**config.mk**
```make
export PLATFORM = ihp-sg13g2
export DESIGN_NAME = bin_to_bcd_feeder_flat
export DESIGN_NICKNAME = d
export VERILOG_FILES = /design/src/rtl/bin_to_bcd_if.sv /design/src/rtl/bin_to_bcd_feeder.sv /design/src/flat_wrapper.sv
export SDC_FILE = /design/constraint.sdc
export NUM_CORES = 1
export LEC_CHECK = 0
export ABC_AREA = 1
export BUFFER_PORTS_ARGS = -buffer_cell sg13g2_buf_2
export CAP_MARGIN = 10
export CORE_ASPECT_RATIO = 0.5
export CORE_MARGIN = 18
export CORE_UTILIZATION = 55
export DETAILED_ROUTE_END_ITERATION = 6
export GPL_ROUTABILITY_DRIVEN = 0
export PLACE_DENSITY = 0.84
export RECOVER_POWER = 100
export SLEW_MARGIN = 40
export SYNTH_ARGS = -nofsm -noshare
export SYNTH_HDL_FRONTEND = slang
export SYNTH_SLANG_ARGS = --single-unit
```
**constraint.sdc**
```tcl
create_clock -name sclk_1ms -period 2.55 [get_ports sclk_1ms]
set_clock_uncertainty 0.05 [all_clocks]
set_input_delay 0.255 -clock sclk_1ms [delete_from_list [all_inputs] [get_ports sclk_1ms]]
set_output_delay 0.255 -clock sclk_1ms [all_outputs]
set_load 0.005 [all_outputs]
```
**src/rtl/bin_to_bcd_if.sv**
```systemverilog
// Handshake/data bundle between the BCD feeder and its user.
// The master drives load/bin_in; the slave returns status and packed BCD.
interface bin_to_bcd_if #(
    parameter int BIN_W  = 27,
    parameter int DIGITS = 8
) ();
    logic                  load;
    logic [BIN_W-1:0]      bin_in;
    logic                  busy;
    logic                  done;
    logic                  ovf;
    logic [4*DIGITS-1:0]   data_out;

    modport master (
        output load, bin_in,
        input  busy, done, ovf, data_out
    );

    modport slave (
        input  load, bin_in,
        output busy, done, ovf, data_out
    );
endinterface

```
**src/rtl/bin_to_bcd_feeder.sv**
```systemverilog
// Sequential double-dabble binary to packed BCD converter, one bit per clock.
// Optional: define BCD_LEADING_ZERO_BLANK_EN to blank leading zero digits.
module bin_to_bcd_feeder #(
    parameter int          BIN_W      = 27,
    parameter int          DIGITS     = 8,
    parameter logic [3:0]  BLANK_CODE = 4'hF
) (
    input  logic       sclk_1ms,
    input  logic       rst,
    bin_to_bcd_if.slave bus
);
    localparam int OW   = 4 * DIGITS;
    localparam int SR_W = OW + BIN_W;
    localparam int CW   = $clog2(BIN_W + 1);

`ifdef BCD_LEADING_ZERO_BLANK_EN
    localparam bit BLANK_EN = 1'b1;
`else
    localparam bit BLANK_EN = 1'b0;
`endif

    function automatic logic [63:0] pow10(input int n);
        logic [63:0] v;
        v = 64'd1;
        for (int i = 0; i < n; i++) v = v * 64'd10;
        return v;
    endfunction

    localparam logic [63:0] MAXV = pow10(DIGITS) - 64'd1;
    localparam bit OVF_POSSIBLE =
        ((64'd1 << BIN_W) - 64'd1) > MAXV;
    localparam logic [BIN_W-1:0] MAX_BW = MAXV[BIN_W-1:0];

    localparam logic [OW-1:0] NINES = {DIGITS{4'h9}};
    localparam logic [OW-1:0] RST_VAL =
        BLANK_EN ? {{(DIGITS-1){BLANK_CODE}}, 4'h0} : '0;

    typedef enum logic [1:0] {
        IDLE,
        SHIFT,
        DONE
    } state_t;

    state_t            state;
    logic [SR_W-1:0]   sr;
    logic [SR_W-1:0]   adj;
    logic [CW-1:0]     cnt;
    logic              ovf_pend;
    logic              ovf_cmp;
    logic [OW-1:0]     bcd;
    logic [OW-1:0]     shown;
    logic              lead;
    logic              busy_q;
    logic              done_q;
    logic              ovf_q;
    logic [OW-1:0]     data_q;

    assign ovf_cmp = OVF_POSSIBLE ? (bus.bin_in > MAX_BW) : 1'b0;

    // Add-3 on every BCD nibble >= 5 ahead of the shift
    always_comb begin
        adj = sr;
        for (int i = 0; i < DIGITS; i++) begin
            if (sr[BIN_W+4*i +: 4] >= 4'd5)
                adj[BIN_W+4*i +: 4] = sr[BIN_W+4*i +: 4] + 4'd3;
        end
    end

    // Leading-zero blanking walks down from the top digit, digit 0 kept
    always_comb begin
        bcd   = sr[SR_W-1 -: OW];
        shown = bcd;
        lead  = 1'b1;
        for (int i = DIGITS - 1; i >= 1; i--) begin
            if (lead && (bcd[4*i +: 4] == 4'd0)) begin
                if (BLANK_EN) shown[4*i +: 4] = BLANK_CODE;
            end else begin
                lead = 1'b0;
            end
        end
    end

    always_ff @(posedge sclk_1ms or posedge rst) begin
        if (rst) begin
            state    <= IDLE;
            sr       <= '0;
            cnt      <= '0;
            ovf_pend <= 1'b0;
            busy_q   <= 1'b0;
            done_q   <= 1'b0;
            ovf_q    <= 1'b0;
            data_q   <= RST_VAL;
        end else begin
            unique case (state)
                IDLE: begin
                    done_q <= 1'b0;
                    if (bus.load) begin
                        sr       <= {{OW{1'b0}}, bus.bin_in};
                        ovf_pend <= ovf_cmp;
                        cnt      <= CW'(BIN_W);
                        state    <= SHIFT;
                        busy_q   <= 1'b1;
                    end else begin
                        busy_q   <= 1'b0;
                    end
                end
                SHIFT: begin
                    sr  <= adj << 1;
                    cnt <= cnt - CW'(1);
                    if (cnt == CW'(1)) state <= DONE;
                end
                DONE: begin
                    data_q <= ovf_pend ? NINES : shown;
                    ovf_q  <= ovf_pend;
                    done_q <= 1'b1;
                    state  <= IDLE;
                end
                default: state <= IDLE;
            endcase
        end
    end

    assign bus.busy     = busy_q;
    assign bus.done     = done_q;
    assign bus.ovf      = ovf_q;
    assign bus.data_out = data_q;

endmodule

```
**src/flat_wrapper.sv**
```systemverilog
// flat-port wrapper written by rule: the top's interface ports become plain ports
module bin_to_bcd_feeder_flat 
#(
    parameter int          BIN_W      = 27,
    parameter int          DIGITS     = 8,
    parameter logic [3:0]  BLANK_CODE = 4'hF
)
  (sclk_1ms, rst, bus_load, bus_bin_in, bus_busy, bus_done, bus_ovf, bus_data_out);
  bin_to_bcd_if #(.BIN_W(BIN_W), .DIGITS(DIGITS)) bus_i ();
  input  logic sclk_1ms;
  input  logic rst;
  input wire logic [$bits(bus_i.load)-1:0] bus_load;
  input wire logic [$bits(bus_i.bin_in)-1:0] bus_bin_in;
  output wire logic [$bits(bus_i.busy)-1:0] bus_busy;
  output wire logic [$bits(bus_i.done)-1:0] bus_done;
  output wire logic [$bits(bus_i.ovf)-1:0] bus_ovf;
  output wire logic [$bits(bus_i.data_out)-1:0] bus_data_out;
  assign bus_i.load = bus_load;
  assign bus_i.bin_in = bus_bin_in;
  assign bus_busy = bus_i.busy;
  assign bus_done = bus_i.done;
  assign bus_ovf = bus_i.ovf;
  assign bus_data_out = bus_i.data_out;
  bin_to_bcd_feeder #(.BIN_W(BIN_W), .DIGITS(DIGITS), .BLANK_CODE(BLANK_CODE)) u_core (.sclk_1ms(sclk_1ms), .rst(rst), .bus(bus_i));
endmodule
```
# Word level (Yosys, flattened, before mapping)
# Index checks and enable logic that the tools add are counted.
# word_totals
ff_bits,102
inputBits,30
# classes
addsub,9
magnitude_cmp,9
n_eq_ne,5
mux,18
reduce_logical,6
# ops
op,n
$pmux 59 s2,1
$mux 59,1
$ge 4x3->1 const B,8
$mux 32,1
$add 4x2->4 const B,7
$mux 4,7
$gt 27x27->1 const B,1
$pmux 5 s2,1
$reduce_and 2->1,3
$eq 5x1->1 const B,1
$mux 5,1
$sub 5x1->5 const B,1
$mux 2,2
$pmux 2 s2,1
$reduce_bool 2->1,2
$add 3x2->3 const B,1
$mux 3,1
$eq 2x1->1 const B,1
$eq 2x2->1 const B,1
$logic_not 2->1,1
$ne 2x1->1 const B,1
$ne 2x2->1 const B,1
$pmux 1 s2,1
$mux 1,1

# Depth between registers and ports, before layout
# Gate-level depths: netlist of run 1.
# depth
depth_word,3
ltp_mapped,9
ltp_nobuf,9

# Worst setup path before layout of run 1
# No wires, ideal clock.
# synth_timing
path_type,input port to flip-flop
startpoint,input bus_load
endpoint,register u_core.sr[12]
setup_time_ns,0.127
arrival_ns,0.765
required_time_ns,2.373
setup_slack_ns,1.608
path_stages,5
path_buffers,2
path_cell_list,o21ai_1 buf_2 buf_2 a22oi_1 o21ai_1
# synth_via
elab_chain_cells,2
# synth_lines
item,line,rtl
"start, declared",flat_wrapper.sv:12,input wire logic [$bits(bus_i.load)-1:0] bus_load;
$ne 2x2->1 (no source line),-,
$reduce_and 2->1 (no source line),-,
"end signal, assigned",bin_to_bcd_feeder.sv:98,"sr <= {{OW{1'b0}}, bus.bin_in};"
"end signal, assigned",bin_to_bcd_feeder.sv:108,sr <= adj << 1;
"end, declared",bin_to_bcd_feeder.sv:45,logic [SR_W-1:0] sr;
# Every way passes these cells.
# A chain may end at the register's enable or synchronous reset.

# Worst setup path after layout of run 1
# layout_timing
startpoint,register u_core.state[0]
endpoint,register u_core.sr[17]
# layout_via
elab_chain_cells,3
word_cells_on_any_way,6
classes_between,2 x eq/ne; 1 x mux; 3 x reduce/logical
# layout_lines
item,line,rtl
"start, declared",bin_to_bcd_feeder.sv:44,state_t state;
"start signal, assigned",bin_to_bcd_feeder.sv:85,state <= IDLE;
"start signal, assigned",bin_to_bcd_feeder.sv:101,state <= SHIFT;
"start signal, assigned",bin_to_bcd_feeder.sv:110,if (cnt == CW'(1)) state <= DONE;
$eq 2x1->1 / $logic_not 2->1 (equally long branches),bin_to_bcd_feeder.sv:94,unique case (state)
$reduce_bool 2->1 (no source line) / $ne 2x2->1 (equally long branches),-,
$reduce_and 2->1 (no source line),-,
# Parallel ways exist; a longest one is shown, timed or not.

==> results.txt, run 1 <==
The starting DRC count in detailed routing is between 150 and 200. VDD sags by at most 12.7 mV. The deepest clock path buffer count is 2.

In this run, post-CTS hold repair placed 0 buffers. The final setup slack of the worst path came out at 0.869 ns. Setup repair after global routing left no endpoint under its margin. The class of the tightest hold or removal check is in2reg. The number of vias per cell is 5.97. The analysis attributes to cell leakage a power of 354 nW.

The power per cell area came out at 650 mW/mm2. The clock tree from TritonCTS is done. 65 I/O pins were placed. The core outline area came out at approximately 0.014 mm2. The average wire per cell in the routed design came out at 23.5 um.

The residual antenna-violating net count after detailed routing came out at 0. The top cell types in the final layout, fill and taps aside, are sg13g2_nand2_1, sg13g2_inv_1, sg13g2_dfrbpq_1. The required time at the endpoint of the critical path came out at 2.67 ns. At the pin with the least slew margin, the transition time is 0.425 ns. The maximum operating frequency came out at 0.595 GHz.

Of the post-synthesis cell area, the dominant cell type holds 59.9%. The number of global-route vias before repair is 3888. The placed wire-length estimate is 11.4 mm. The multiplexer share of the synthesized area is 0%. The number of warnings reported in the yosys synthesis log came out at 1. The post-cts resize count is 0.

The repair_antennas step left the layout with diodes totalling 0. The count of different cell masters after synthesis came out at 20. Leaving out fill and tap cells, the most frequent cell in the layout is sg13g2_nand2_1. The area fraction in and, or, nand and nor cells after synthesis came out at 14.7%. The root buffer cell chosen for the clock tree is sg13g2_buf_8. The die extent in y came out at around 120 um.

The total nets after synthesis is roughly 550. The type of the worst setup path is reg2reg. The latest clock arrival within the worst-skew pair came out at around 0.30 ns.

The horizontal die dimension came out at 210 um. The sequential power share came out at between 50% and 60%. After synthesis the cells add up to between 0.008 and 0.009 mm2. The overall via count from detail_route came out at 3794. The switching part of the total power is 26.4%. Clock tree synthesis inserted a total of 17 buffers. The post-detailed-routing wire length came out at between 10 and 15 mm.

The worst pin sits at a relative slew slack of 83.1%. The largest family of logic cells by synthesized area is compound AO/OA/AOI/OAI gates. By area the synthesized netlist is led by sg13g2_dfrbpq_1, sg13g2_nand2_1, sg13g2_o21ai_1, sg13g2_inv_1, sg13g2_a22oi_1.

The clock period minus final worst setup slack came out at 1.68 ns. The count of final max-slew check failures was 0. The overall die area came out at 0.0259 mm2. For this run the aggregate overflow at the end of global routing stands at 0. Summed over all nets, the switching power comes to ~0.0017 W. The xor and xnor fraction of the mapped netlist area came out at 1.39%.

The flow inserted 0 tap cells. The global-route wire length before repair came out at between 20 and 25 mm. The H-tree was split into 4 levels.

The worst setup path is captured at a register. The run finished, with violations left. The number of violations of the max-capacitance limit is 0. The pin count of the biggest net entering global routing is 17. The number of core rows is 22.

The biggest area contributor in the post-synthesis netlist is sg13g2_dfrbpq_1. The average cell area after synthesis is about 16 um2. Summing the sequential cell areas from Yosys gives about three fifths of the chip area. The internal power component is roughly 0.0047 W. The setup-violating endpoint count in the final report is 0. The number of nets in the layout is 657. The area growth from synthesis to final layout is 17.5%.

The count of buffers from port buffering is 64. The initial standard-cell utilization of the core came out at 57.7%. CTS saw 102 sinks. The checks that failed: fanout limit. The count of TritonRoute iterations in the first routing pass came out at 4. After routing, the total negative slack on setup checks comes to 0 ns. The final critical-path share of the clock period is 65.9%. Prior to clock tree synthesis, the placed netlist has a worst setup slack of 0.934 ns. The global router's overall resource usage is 7.94%. The maximum fanout count along the critical path is 8. The final number of hold-violating endpoints came to 0. The fraction of layout cells with a size suffix above 1 is between 7 and 8%. The initial antenna violation count came out at 0.

The post-CTS setup buffer count is 0. The startpoint class of the critical path is a register. The share of total power dissipated in the clock network is between 20% and 30%.

The post-route core utilization is 67.9%. The synthesized netlist devotes between 10% and 20% of its cell area to compound gates. The share of power burned in combinational logic came out at 24.0%. The synthesized netlist cell count is 517.

The clock-pin slew of the registers on the worst-case setup and hold paths came out at about 0.03 ns. For this run, design rule violations remaining after detail routing come to 0. The flip-flop and latch count after synthesis came out at 102. The number of max-fanout violations in the final report is 1. The worst path arrival time is 1.80 ns.
[stage by stage]
stage               total power (W)  std cells  hold WS, ns  instance area (um2)
global placement            0.00490        608        0.230                 9080
floorplan                   0.00448        517        0.218                 8340
CTS                         0.00643        635       0.0656                 9880
global route                0.00672        635       0.0647                 9810
finish                      0.00637        635       0.0829                 9810
detailed placement          0.00499        608        0.232                 9080
[synthesized netlist by cell type]
| library cell | n |
|---|---|
| sg13g2_nor2_2 | 3 |
| sg13g2_o21ai_1 | 82 |
| sg13g2_nor3_1 | 2 |
| sg13g2_xnor2_1 | 8 |
| sg13g2_nand4_1 | 3 |
| sg13g2_a221oi_1 | 1 |
| sg13g2_inv_1 | 94 |
| sg13g2_inv_4 | 1 |
| sg13g2_buf_4 | 4 |
| sg13g2_dfrbpq_1 | 102 |
| sg13g2_nand3_1 | 25 |
| sg13g2_nand2_1 | 118 |
| sg13g2_buf_1 | 9 |
| sg13g2_a21oi_1 | 4 |
| sg13g2_buf_2 | 7 |
| sg13g2_inv_2 | 3 |
| sg13g2_nand3b_1 | 1 |
| sg13g2_a21o_1 | 2 |
| sg13g2_a22oi_1 | 42 |
| sg13g2_nor2_1 | 6 |
[flip-flops by register name, indices dropped and copies added, names as in the netlist]
register / cells
u_core.sr: 59
u_core.bus.data_out: 32
u_core.cnt: 5
u_core.state: 2
u_core.bus.busy: 1
u_core.bus.done: 1
u_core.bus.ovf: 1
u_core.ovf_pend: 1
[critical path, cell delays in order, from the launching register on]
cell             delay, ns
sg13g2_dfrbpq_1       0.22
sg13g2_inv_1          0.08
sg13g2_nor2_1         0.28
sg13g2_nor2_1         0.18
sg13g2_inv_1          0.16
sg13g2_buf_1          0.17
sg13g2_buf_1          0.14
sg13g2_buf_1          0.19
sg13g2_o21ai_1        0.09
[final timing paths]
check / startpoint / to / slack, ns / cells past startpoint
hold / removal: bus_bin_in[7] / u_core.sr[7]$_DFFE_PP0P_ / 0.08 / 3
max in group asynchronous: rst / u_core.sr[16]$_DFFE_PP0P_ / 1.51 / 5
setup / recovery: u_core.state[0]$_DFFE_PP0P_ / u_core.sr[17]$_DFFE_PP0P_ / 0.87 / 8
min in group asynchronous: rst / u_core.sr[28]$_DFFE_PP0P_ / 0.22 / 2
hold reg to reg: u_core.bus.data_out[14]$_DFFE_PP0P_ / u_core.bus.data_out[14]$_DFFE_PP0P_ / 0.24 / 2
setup reg to reg: u_core.state[0]$_DFFE_PP0P_ / u_core.sr[17]$_DFFE_PP0P_ / 0.87 / 8
[metal layers]
| metal | routed length [um] | up-vias | track usage, % |
|---|---|---|---|
| Metal1 | - | 1988 | - |
| Metal2 | 7600 | 1709 | 19.9 |
| Metal3 | 6810 | 97 | 12.7 |
| Metal4 | 513 | 0 | 0 |
| Metal5 | 0 | - | 0 |
[layout make-up]
class                      instances  area (um2)
sequential                       102        5000
fill                             683        4640
multi-input combinational        297        2610
timing repair buffer             111         858
clock buffer                      17         749
inverter                          98         541
clock inverter                    10        54.4
[power groups by stage]
stage,registers [W],logic (W),clock network (W)
after floorplan,0.00339,0.00109,0
final,0.00344,0.00153,0.00141
after global placement,0.00343,0.00147,0
after CTS,0.00344,0.00157,0.00143
after detailed placement,0.00345,0.00154,0
after global routing,0.00349,0.00175,0.00148
[kinds of logic after synthesis]
kind of cell / count (synthesis)
simple gates: 158
compound gates: 131
buf+inv: 118
xor+xnor: 8
flops: 102
Power figures use the tool's default switching activity.
==> inputs of run 2 (changes only) <==
clock period = 1.7 ns   (was 2.55 ns; I/O delays follow)
==> run 2 against run 1 <==
Net effect:
- the run still ends with fanout limit unresolved
- wire length shrank 0.35%
- power grew 50%
- non-clock buffer count grew 17
- worst setup slack lost 0.54 ns
- clock power grew 50%
- cell count grew 2.7%
- critical path type unchanged
- largest power group unchanged
- highest routed layer unchanged
==> results.txt, run 2 (synthesis gave the netlist of run 1 again) <==
The run finished, with violations left. The checks that failed: fanout limit. The pin count of the biggest net entering global routing is 17. The count of final max-slew check failures is 0. The sequential power share is 53.8%. The clock-pin slew of the registers on the worst-case setup and hold paths is 0.03 ns. For this design the top-level I/O count stands at 65.

The post-route DRC violation count came out at 0. The area growth from synthesis to final layout is 20.6%. The cell sitting at the root of the clock tree is a sg13g2_buf_8. The flop-to-flop setup slack is 0.33 ns. The initialized floorplan defines 22 standard-cell rows. The smallest clock period supported by the final layout is computed as 1.37 ns. Dividing the detail-routed wire length by the instance count gives about 23 um. The maximum fanout count along the critical path is 8. On the final layout, the worst hold slack is 0.0220 ns. The final antenna diode count came out at 0. The number of max-fanout violations in the final report is 1.

The placed wire-length estimate is 11.1 mm. The signal on the critical path passes through inv_1 > nor2_1 > inv_1 > nor2_1 > buf_1 > a22oi_1. The floorplan step set the die width to 210 um.

The H-tree generated during clock tree synthesis spans 4 levels. The length of routed wiring on Metal2 is 7.86 mm. The total length of routed Metal4 wires is 312 um. The count of TritonRoute iterations in the first routing pass came out at 4.

The clock tree from TritonCTS is done. Dividing the detail-routed via count by the number of cells gives between 5 and 6. The deepest clock path buffer count came out at 2. The worst path arrival time came out at 1.48 ns. The number of global-route vias before repair is 3904.

The cell with the largest stage delay on the worst path is sg13g2_nor2_1. The total length of routed Metal3 wires is 6.71 mm. Leaving out fill and tap cells, the most frequent cells in the layout are sg13g2_nand2_1, sg13g2_inv_1, sg13g2_dfrbpq_1. The critical path in this run is classified as reg2reg. The latest clock arrival within the worst-skew pair came out at about 0.29 ns. The final setup slack of the worst path is 0.329 ns. The number of placed instances, taps included, is just over 600. Global routing used about 19% of the available Metal2 tracks. The post-route core utilization is 69.6%. The share of power burned in combinational logic came out at 24.0%. The power per cell area came out at 948 mW/mm2. STA classifies the critical path endpoint as a register. For this run, global-route usage on Metal3 was measured as 12.8%.

Global routing used 0% of the available Metal4 tracks. The global-route wire length before repair is 24.2 mm. The required time at the endpoint of the critical path came out at 1.81 ns. The number of well taps came out at 0.

The final number of hold-violating endpoints came out at 0. The worst setup path is launched from a register. The register with the most flip-flops in the final layout is u_core.sr. The count of buffers from port buffering came out at 64. The switching power is 0.00248 W. The detailed router finished its first iteration with 286 violations. The final critical-path share of the clock period is between 80 and 90%. The maximum single-stage delay on the critical path came out at about 0.32 ns. The path class of the tightest hold or removal check is in2reg. The register with the most flip-flops in the layout has 59 of them. The number of buffers and inverters on the critical path is 3. The initial standard-cell utilization of the core is 57.7%. Across the VDD grid, the largest voltage drop is between 15 and 20 mV. Clock tree synthesis inserted a total of 17 buffers. The transition time at the pin with the least slew margin came out at around 0.35 ns.

Net switching is 26.1% of the power. The detailed router placed 3788 vias in this run. The top cell family by delay on the critical path is buffers and inverters. The initial antenna violation count came out at 0. At the placement stage, the worst setup path has a slack of roughly 0.45 ns. The maximum operating frequency is approximately 0.73 GHz. The clock sink total is 102. The number of violations of the max-capacitance limit is 0.

Cell internal power was estimated by the tool at ~0.007 W. Gates resized during post-CTS repair numbered 0. The residual antenna-violating net count after detailed routing is 0. The final cell count without fillers is 652. The leakage power of the design is between 300 and 400 nW. Setup repair after global routing left no endpoint under its margin. The floorplan step defined a core boundary enclosing ~0.014 mm2.

The most heavily used metal layer in global routing is Metal2. The clock power share came out at 22.1%. The overall overflow remaining after global route came out at 0. The fraction of layout cells with a size suffix above 1 came out at under 10%. The die extent in y came out at approximately 120 um. The global router's overall resource usage came out at under 10%. The number of nets in the layout came out at 674.

The post-detailed-routing wire length came out at 14.9 mm. The die covers 0.0259 mm2. The worst-case headroom to the max-slew limit came out at 86.2%.

The commonest non-fill, non-tap cell in the layout is sg13g2_nand2_1. The final total negative setup slack came out at 0 ns. Setup violations remaining at the end of the flow were counted as 0.
[run 2: cell count changes in the layout (fill, tap and decap cells not counted)]
cell	before	now
sg13g2_dlygate4sd3_1	0	15
sg13g2_inv_1	106	107
sg13g2_inv_2	1	0
sg13g2_buf_1	82	84
[run 2: cell type report]
class	count	area, um2
clock inverter	10	54.4
timing repair buffer	128	1120
fill	668	4390
inverter	98	539
multi-input combinational	297	2610
clock buffer	17	749
sequential	102	5000
[run 2: metal layers]
layer	up-vias	share of wire, %
Metal1	2027	-
Metal2	1698	53
Metal3	63	45
Metal4	0	2.1
Metal5	-	0
[run 2: final timing paths]
kind,start,to,depth (start not counted)
min in group asynchronous,rst,u_core.sr[7]$_DFFE_PP0P_,2
max in group asynchronous,rst,u_core.bus.data_out[16]$_DFFE_PP0P_,4
max,u_core.state[1]$_DFFE_PP0P_,u_core.bus.data_out[19]$_DFFE_PP0P_,6
min reg2reg,u_core.bus.data_out[17]$_DFFE_PP0P_,u_core.bus.data_out[17]$_DFFE_PP0P_,2
min,bus_bin_in[22],u_core.sr[22]$_DFFE_PP0P_,3
max reg2reg,u_core.state[1]$_DFFE_PP0P_,u_core.bus.data_out[19]$_DFFE_PP0P_,6
[run 2: power groups by stage]
stage	sequential (W)	combinational, W	clock (W)
after floorplan	0.00508	0.00163	0
after global placement	0.00514	0.00221	0
after detailed placement	0.00516	0.00230	0
after CTS	0.00514	0.00235	0.00214
after global routing	0.00521	0.00262	0.00223
final	0.00513	0.00229	0.00211
[run 2: timing repair]
action / CTS / global route
setup buffers: 0 / 0
endpoints found under the hold margin: 14 / 1
hold buffers: 14 / 1
[run 2: stage by stage]
step	power, W	instance area [um2]
after floorplan	0.00671	8350
after global placement	0.00734	9100
after detailed placement	0.00746	9100
after CTS	0.00963	10100
after global routing	0.0101	10100
final	0.00953	10100
[run 2: worst min-delay path, stage by stage]
cell and delay [ns]:
sg13g2_buf_2 0.06, sg13g2_inv_1 0.04, sg13g2_o21ai_1 0.06
==> inputs of run 3 (changes only) <==
CORE_UTILIZATION = 51   (was 55)
PLACE_DENSITY = 0.82   (was 0.84)
clock period = 1.1 ns   (was 1.7 ns; I/O delays follow)
==> run 3 against run 2 <==
Net effect:
- the run still ends with fanout limit unresolved
- combinational power rose by 69%
- highest routed layer unchanged
- design area rose by 4.2%
- die area rose by 6.0%
- global-route usage rose by 0.12 points
- cell count rose by 3.8%
- critical path depth rose by 1
==> results.txt, run 3 (synthesis gave the netlist of run 1 again) <==
The critical path goes through inv_2 > nor2_1 > buf_8 > buf_1 > buf_8 > nand3_1 > o21ai_1. The fraction of layout cells with a size suffix above 1 is a little under an eighth. Summed over all layers, the global routing overflow is 0. The number of buffers and inverters on the critical path is 4. The number of core rows is 23. The slowest stage of the critical path belongs to the cell sg13g2_dfrbpq_2. The starting DRC count in detailed routing is about 210.

In this run the remaining antenna-violating nets after routing total 0. The count of TritonRoute iterations in the first routing pass came out at 4. The initial standard-cell utilization of the core is 53.2%. The commonest non-fill, non-tap cell in the layout is sg13g2_nand2_1.

The CTS buffer count is 17. Setup violations remaining at the end of the flow were counted as 0. The core outline area is 0.0157 mm2.

The pin count of the biggest net entering global routing is 17. The overall via count from detail_route came out at ~3900. In the layout the commonest cells are sg13g2_nand2_1, sg13g2_inv_1, sg13g2_dfrbpq_1. The flow ran to the end, but the final reports show violations. The global router's overall resource usage is 8.00%.

The latest clock arrival within the worst-skew pair came out at approximately 0.30 ns. Buffers placed on the I/O ports in this run total 64. The placed instances occupy a cell area of 0.00928 mm2.

The clock-pin slew of the registers on the worst-case setup and hold paths came out at about 0.030 ns. The count of final max-slew check failures is 0. The worst setup path is launched from a register. The number of fill cells in the layout came out at 760. The top cell family by delay on the critical path is buffers and inverters. The die extent in y is 126 um. The final antenna diode count came out at 0.

For this block, the routed nets add up to 16.0 mm of wire. The maximum single-stage delay on the critical path came out at 0.22 ns. The placed cell count is 619. The final critical-path share of the clock period came out at 94.2%. Registers take between 0.004 and 0.005 mm2. The flip-flop count of the largest register, all copies and words added is 59. The deepest clock path buffer count came out at 2. The worst setup path is of the reg2reg kind. The placed wire-length estimate came out at 11.6 mm. The worst path arrival time came out at 1.15 ns. The global-route wire length before repair came out at 25.3 mm. The clock drives just over 100 sinks. The final cell count without fillers is 677.

The post-route cell area is 0.0105 mm2. The checks that failed: fanout limit. The number of max-fanout violations in the final report came to 1. The final total negative setup slack came out at 0 ns. The clock tree from TritonCTS is done. From synthesis to final layout, the design area changed by 25.7%. The analysis attributes to cell leakage a power of 399 nW. The post-route DRC violation count came out at 0. The initial antenna violation count came out at 0. The level count of the clock H-tree came out at 4. The overall die area came out at 0.0274 mm2. For the worst setup path, the data required time is 1.22 ns. The maximum vdd drop is 23.4 mV.

The transition time at the pin with the least slew margin is 0.249 ns. The critical path endpoint category is a register. The final number of hold-violating endpoints is 0. Dividing the detail-routed wire length by the instance count gives 23.6 um.

In this run the power density over the cells is 1440 mW/mm2. The number of well taps came out at 0. The most numerous cell type found on the critical path is sg13g2_buf_8. Counting I/O delays and the setup requirement, the final critical path takes 1.04 ns. From left edge to right edge, the die measures about 220 um. The multi-input combinational cells in the finished layout cover a total of 0.00262 mm2. The length of routed wiring on Metal2 is 8.62 mm. The top-level I/O count came out at 65.

The net count of the finished layout is 699. The path class of the tightest hold or removal check is in2reg. Dividing the detail-routed via count by the number of cells gives 5.83. The maximum fanout count along the critical path is 8. The maximum operating frequency is 0.965 GHz. The total length of routed Metal3 wires came out at 6.91 mm. The total length of routed Metal4 wires came out at 466 um.

The final-layout worst hold slack came out at 0.0417 ns. Setup repair after global routing could not meet its margin everywhere. u_core.sr holds more flip-flops than any other register. The worst-case headroom to the max-slew limit came out at 90.1%. The number of violations of the max-capacitance limit came out at 0. The number of global-route vias before repair is 4061. Clock tree synthesis selected as its root buffer the cell sg13g2_buf_8.
run 3: where the power goes:
group          switching [W]  internal (W)  total, W
Clock                0.00110       0.00220   0.00330
Sequential          0.000608       0.00735   0.00796
Combinational        0.00227       0.00158   0.00386
Total                0.00398        0.0111    0.0151
run 3: timing repair:
item	CTS	global route
hold buffers	25	1
resized for setup	1	9
setup endpoints to repair	11	52
setup buffers	1	4
cloned	0	0
hold endpoints to repair	25	1
pin swaps	2	3
run 3: final cells by class:
cell class,instances,share of cell area (%)
sequential,102,47.7
timing repair buffer,153,14.5
multi-input combinational,297,25.0
inverter,98,5.21
clock inverter,10,0.519
clock buffer,17,7.14
run 3: worst reg2reg max path: cells and delay by family, from the launching register on:
| family | cells | stage delay [ns] |
|---|---|---|
| compound gates | 1 | 0.06 |
| buf+inv | 4 | 0.40 |
| flops | 1 | 0.22 |
| simple gates | 2 | 0.19 |
run 3: worst paths after layout:
path	endpoint	cells after the start	start	slack, ns
setup / recovery	u_core.sr[58]$_DFFE_PP0P_	7	u_core.state[0]$_DFFE_PP0P_	0.06
hold / removal	u_core.sr[18]$_DFFE_PP0P_	3	bus_bin_in[18]	0.04
setup reg to reg	u_core.sr[58]$_DFFE_PP0P_	7	u_core.state[0]$_DFFE_PP0P_	0.06
hold reg to reg	u_core.bus.data_out[29]$_DFFE_PP0P_	2	u_core.bus.data_out[29]$_DFFE_PP0P_	0.24
max in group asynchronous	u_core.cnt[0]$_DFFE_PP0P_	4	rst	0.30
min in group asynchronous	u_core.sr[39]$_DFFE_PP0P_	2	rst	0.17
run 3: metal layers:
metal	up-vias	part of all wire, %	track usage [%]
Metal1	2075	-	-
Metal2	1777	54	20.3
Metal3	93	43	12.7
Metal4	0	2.9	0
Metal5	-	0	0
run 3: metrics by stage:
step / total power, W / setup WS, ns / util, %
floorplan: 0.0104 / 0.183 / -
global placement: 0.0116 / 0.0523 / 59.1
detailed placement: 0.0118 / -0.0151 / 59.1
CTS: 0.0152 / 0.00505 / 66.9
global route: 0.0159 / -0.0107 / 66.8
finish: 0.0151 / 0.0635 / 66.8
